`src/rtl/aibcr3_scan_chain_ctrl.sv`:
```
// AIB column scan-segment controller.
// Routes NSEG scan segments as independent ATPG chains or as one daisy-chained
// JTAG chain with per-segment 1-bit bypass. A counted shift engine with a
// request/busy/done handshake drives the JTAG chain.
module aibcr3_scan_chain_ctrl #(
    parameter int unsigned NSEG = 4,
    parameter int unsigned CW   = 10
) (
    input  logic            clk,
    input  logic            rst_n,
    input  logic            scan_mode_n_async,
    output logic            mode_n,
    input  logic [NSEG-1:0] cfg_bypass,
    input  logic            atpg_shift_n,
    input  logic [NSEG-1:0] atpg_scan_in,
    output logic [NSEG-1:0] atpg_scan_out,
    input  logic            jtag_si,
    output logic            jtag_so,
    input  logic            shift_req,
    input  logic [CW-1:0]   shift_len,
    output logic            shift_busy,
    output logic            shift_done,
    output logic [CW-1:0]   shift_cnt,
    output logic [NSEG-1:0] seg_scan_in,
    output logic [NSEG-1:0] seg_shift_en,
    input  logic [NSEG-1:0] seg_scan_out
);

    typedef enum logic [1:0] {StIdle, StBusy, StDone} state_e;

    localparam logic [CW-1:0] CntOne = {{(CW-1){1'b0}}, 1'b1};

    state_e          state_q;
    logic            mode_meta_q;
    logic            mode_req_q;
    logic            mode_q;
    logic [CW-1:0]   len_q;
    logic [CW-1:0]   cnt_q;
    logic [NSEG-1:0] byp_cfg_q;
    logic [NSEG-1:0] byp_q;
    logic            so_q;

    logic [NSEG-1:0] stage_in;
    logic [NSEG-1:0] stage_out;
    logic [NSEG-1:0] byp_next;
    logic            accept;
    logic            mode_load;

    // JTAG chain wiring: each stage is either its segment or its bypass flop.
    for (genvar g = 0; g < NSEG; g++) begin : g_stage
        assign stage_out[g] = byp_cfg_q[g] ? byp_q[g] : seg_scan_out[g];
        assign byp_next[g]  = byp_cfg_q[g] ? stage_in[g] : byp_q[g];
        if (g == 0) begin : g_first
            assign stage_in[g] = jtag_si;
        end else begin : g_rest
            assign stage_in[g] = stage_out[g-1];
        end
    end

    // Requests are only honoured in JTAG mode while idle.
    assign accept = (state_q == StIdle) && shift_req && mode_q;

    // Mode is applied only when the engine will be idle next cycle, so a
    // change never lands inside a shift and takes effect from the first idle cycle.
    assign mode_load = ((state_q == StIdle) && !accept) || (state_q == StDone);

    // Mode synchroniser, mode apply and shift-engine FSM.
    always_ff @(posedge clk or negedge rst_n) begin
        if (!rst_n) begin
            mode_meta_q <= 1'b1;
            mode_req_q  <= 1'b1;
            mode_q      <= 1'b1;
            state_q     <= StIdle;
            len_q       <= '0;
            cnt_q       <= '0;
            byp_cfg_q   <= '0;
            byp_q       <= '0;
            so_q        <= 1'b0;
        end else begin
            mode_meta_q <= scan_mode_n_async;
            mode_req_q  <= mode_meta_q;
            if (mode_load) begin
                mode_q <= mode_req_q;
            end
            unique case (state_q)
                StIdle: begin
                    if (accept) begin
                        cnt_q <= '0;
                        if (shift_len != '0) begin
                            len_q     <= shift_len;
                            byp_cfg_q <= cfg_bypass;
                            state_q   <= StBusy;
                        end else begin
                            state_q <= StDone;
                        end
                    end
                end
                StBusy: begin
                    byp_q <= byp_next;
                    so_q  <= stage_out[NSEG-1];
                    cnt_q <= cnt_q + CntOne;
                    if (cnt_q + CntOne == len_q) begin
                        state_q <= StDone;
                    end
                end
                StDone: begin
                    state_q <= StIdle;
                end
                default: begin
                    state_q <= StIdle;
                end
            endcase
        end
    end

    // Output routing: ATPG passthrough or JTAG chain with gated shift enables.
    always_comb begin
        atpg_scan_out = '0;
        seg_scan_in   = stage_in;
        seg_shift_en  = '0;
        if (mode_q) begin
            if (state_q == StBusy) begin
                seg_shift_en = ~byp_cfg_q;
            end
        end else begin
            atpg_scan_out = seg_scan_out;
            seg_scan_in   = atpg_scan_in;
            seg_shift_en  = {NSEG{~atpg_shift_n}};
        end
    end

    assign mode_n     = mode_q;
    assign jtag_so    = so_q;
    assign shift_busy = (state_q == StBusy);
    assign shift_done = (state_q == StDone);
    assign shift_cnt  = cnt_q;

endmodule
```
`config.mk`:
```
export PLATFORM = asap7
export DESIGN_NAME = aibcr3_scan_chain_ctrl
export DESIGN_NICKNAME = d
export VERILOG_FILES = /design/src/rtl/aibcr3_scan_chain_ctrl.sv
export SDC_FILE = /design/constraint.sdc
export NUM_CORES = 1
export LEC_CHECK = 0
export ABC_AREA = 0
export BUFFER_PORTS_ARGS = -buffer_cell BUFx4_ASAP7_75t_R
export CORE_MARGIN = 2
export CORE_UTILIZATION = 50
export CORNER = TC
export DETAILED_ROUTE_END_ITERATION = 16
export HOLD_SLACK_MARGIN = 5.0
export PLACE_DENSITY = 0.83
export SETUP_SLACK_MARGIN = 30.0
export SLEW_MARGIN = 0
export SYNTH_ARGS = -nofsm -noshare
export SYNTH_HDL_FRONTEND = slang
export SYNTH_SLANG_ARGS = --single-unit
```
`constraint.sdc`:
```
# times in ps, capacitances in fF
create_clock -name clk -period 830 [get_ports clk]
set_clock_uncertainty 20 [all_clocks]
set_input_delay 124.5 -clock clk [delete_from_list [all_inputs] [get_ports clk]]
set_output_delay 124.5 -clock clk [all_outputs]
set_load 2 [all_outputs]
```
==> flow_summary_export.csv <==
group,metric,value,unit
final_layout,mostFrequentLayoutCells,"BUFx4 (53), DFFASRHQNx1 (34), TIEHIx1 (34)",
placement,dp_hpwl,474,µm
floorplan,ioPinCount,54,
global_routing,grt_usage,0.0545,
floorplan,rows,28,
global_routing,grt_pass1_wl,972,µm
floorplan,start_util,0.516,
global_routing,grt-ovfl-total,0,
critical_path,end_kind,"primary output",
critical_path,crit_path_max_fanout,14,
hold_path,holdCritStartpoint,"mode_meta_q$_DFF_PN1_",
global_routing,grt_pass1_vias,1953,
cts,clock-sinks,34,
global_routing,grtUsagem3,0.0947,
global_routing,grtUsagem4,0.0237,
critical_path,critPathMaxStageDelay,87,ps
hold_path,hold_depth,1,
timing,layout_worst_path_cycle_share,0.641,
critical_path,cp.arrival,387,ps
critical_path,worstSetupPathType,"reg2out",
timing,fin_setup_tns,0,ps
synth,ys_warn_count,1,
final_layout,syn2layout_area_growth,27.6,%
routing,avgRoutedWirePerCell,1.69,µm
routing,post-route-drc-count,0,
routing,ant_nets,0,
synth,avgSynthCellArea,0.139,µm²
critical_path,r2r_setup_slack,431,ps
cts,cts_setup_buffers,0,
critical_path,r2r_cells,5,
critical_path,worstSetupStartpointType,"flip-flop",
synth,syn_inst,215,
cts,clockBufferDepth,2,
power_and_ir_drop,p_leak,0.0278,µW
critical_path,cp.required,686,ps
critical_path,r2r-start,"state_q[0]$_DFFE_PN0P_",
outcome,status,"finished, final reports clean",
synth,netlist_top_cells_area,"DFFASRHQNx1 (43%), AO21x1 (9.7%), XNOR2x2 (5.9%)",
global_routing,busiest_layer,"M2",
cts,cts_tree,"built",
routing,drt_iter0_drc,80,
placement,gp_congestion,0.537,
synth,synth_top_cell_by_area,"DFFASRHQNx1",
final_layout,regArea,12.9,µm²
cts,numCtsBuffers,5,
final_layout,nets,324,
routing,finalWirelength,595,µm
timing,relSlewSlack,0.581,
hold_path,hp-class,"reg2reg",
cts,cts_resized,0,
final_layout,multi_input_area,15.0,µm²
cts,clk_pin_slew,32,ps
floorplan,dieHeight,11.7,µm
routing,routed_via_density,6.11,
timing,tightestPinTransition,134,ps
cts,cts-root-buf,"BUFx2",
critical_path,worstPathCellList,"INVx1 > NAND2x1 > INVx1 > BUFx4",
final_layout,fill_cells,337,
timing,setup_violations,0,
synth,syn_area,29.9,µm²
synth,ys_seq_elements,34,
critical_path,crit_top_cell,"INVx1",
final_layout,diodes,0,
global_routing,grt_max_degree,35,
power_and_ir_drop,total_power,297,µW
critical_path,slowest_stage,"DFFASRHQNx1",
cts,h-tree-depth,2,
critical_path,crit_start,"state_q[0]$_DFFE_PN0P_",
timing,rsz0062_at_grt,"false",
floorplan,fp.dieW,11.7,µm
timing,finalWorstPathRequiredPeriod,532,ps
power_and_ir_drop,powerDensity,7770,nW/µm²
run,drv_cap,0,
placement,port_buffers,53,
cts,hold_buffers,0,
routing,drt_first_pass_iters,5,
synth,yosysSeqAreaShare,0.431,
final_layout,drive_gt1_frac,0.365,
synth,synth_top_area_share,0.431,
synth,yosysUniqueCellTypes,29,
timing,final_max_slew_viol_count,0,
timing,hold_viol,0,
routing,via_count,2149,
hold_path,min_to,"mode_req_q$_DFF_PN1_",
timing,fmax,1880,MHz
final_layout,final_common_cell,"BUFx4",
floorplan,core_area,58.0,µm²
power_and_ir_drop,ir_drop,1.62,mV
critical_path,rr_endpoint,"jtag_so$_DFFE_PN0P_",
cts,insertion_delay,51,ps
global_routing,gr-usage-m2,0.133,
floorplan,dieArea,138,µm²
worst max-delay path by stage:
stage                                       to  slack, ps  cells after the start
final                               shift_busy        298                      4
after floorplan           len_q[3]$_DFFE_PN0P_        459                      7
after global routing                shift_busy        276                      4
after CTS                           shift_busy        298                      4
after global placement              shift_busy        367                      4
after detailed placement            shift_busy        360                      4
sequential cells by signal, summed over array words and instances (netlist names):
register,count
jtag_so,1
byp_q,4
shift_cnt,10
byp_cfg_q,4
mode_req_q,1
len_q,10
mode_meta_q,1
state_q,2
mode_n,1
cell usage after synthesis:
cell type	count
OA211x2	3
AO22x1	1
XNOR2x2	11
AND3x1	6
OR4x2	1
AND4x1	2
XNOR2x1	3
TIEHIx1	1
BUFx6f	1
AO32x1	4
AND2x2	13
BUFx2	8
OR4x1	5
BUFx3	3
INVx2	1
OR3x2	1
OAI21x1	9
OR2x2	6
INVx1	22
OR3x1	6
XOR2x2	3
NOR2x1	20
AOI21x1	3
DFFASRHQNx1	34
AO21x1	33
AOI211x1	1
NAND2x1	4
AND5x1	1
OA21x2	9
final cells by class:
type,instances,share of cell area
well taps,56,0.0428
flip-flops and latches,34,0.338
multi-input cells,145,0.392
tie cells,34,0.0390
repair buffers,53,0.142
inverters,23,0.0267
clock buffers,7,0.0202
routing by layer:
metal	up-vias	routed length (µm)
M4	24	69
M1	841	-
M7	-	0
M2	1162	251
M6	0	0
M3	122	253
M5	0	21
power by group:
part           leakage, µW  internal (µW)  switching (µW)
registers          0.00594           75.1            28.1
clock network     0.000955           16.2            15.7
logic               0.0209            101            60.9
critical path: cells and delay by family (launching register included):
family,cells,cell delay [ps]
buffers and inverters,3,165
flip-flops,1,87
AND/OR/NAND/NOR,1,81
stage by stage:
stage	std cells	setup slack [ps]	util	cell area (µm²)	hold WS, ps
final	352	298	0.658	38.2	25.3
after global placement	345	367	0.645	37.4	28.2
after detailed placement	345	360	0.645	37.4	27.5
after floorplan	248	459	-	31.3	26.6
after global routing	352	276	0.658	38.2	27.4
after CTS	352	298	0.658	38.2	26.0
cells by family (layout without fill, tap and decap cells):
| logic type | count (synthesis) | in the layout | share of synthesized area |
|---|---|---|---|
| and+or+nand+nor | 65 | 65 | 0.196 |
| buffers and inverters | 35 | 83 | 0.0673 |
| other | 1 | 34 | 0.00146 |
| xor gates and xnor gates | 17 | 17 | 0.0926 |
| DFF | 34 | 34 | 0.431 |
| AOI/OAI and AO/OA | 63 | 63 | 0.212 |
No activity file was read; power rests on OpenSTA's default activity.
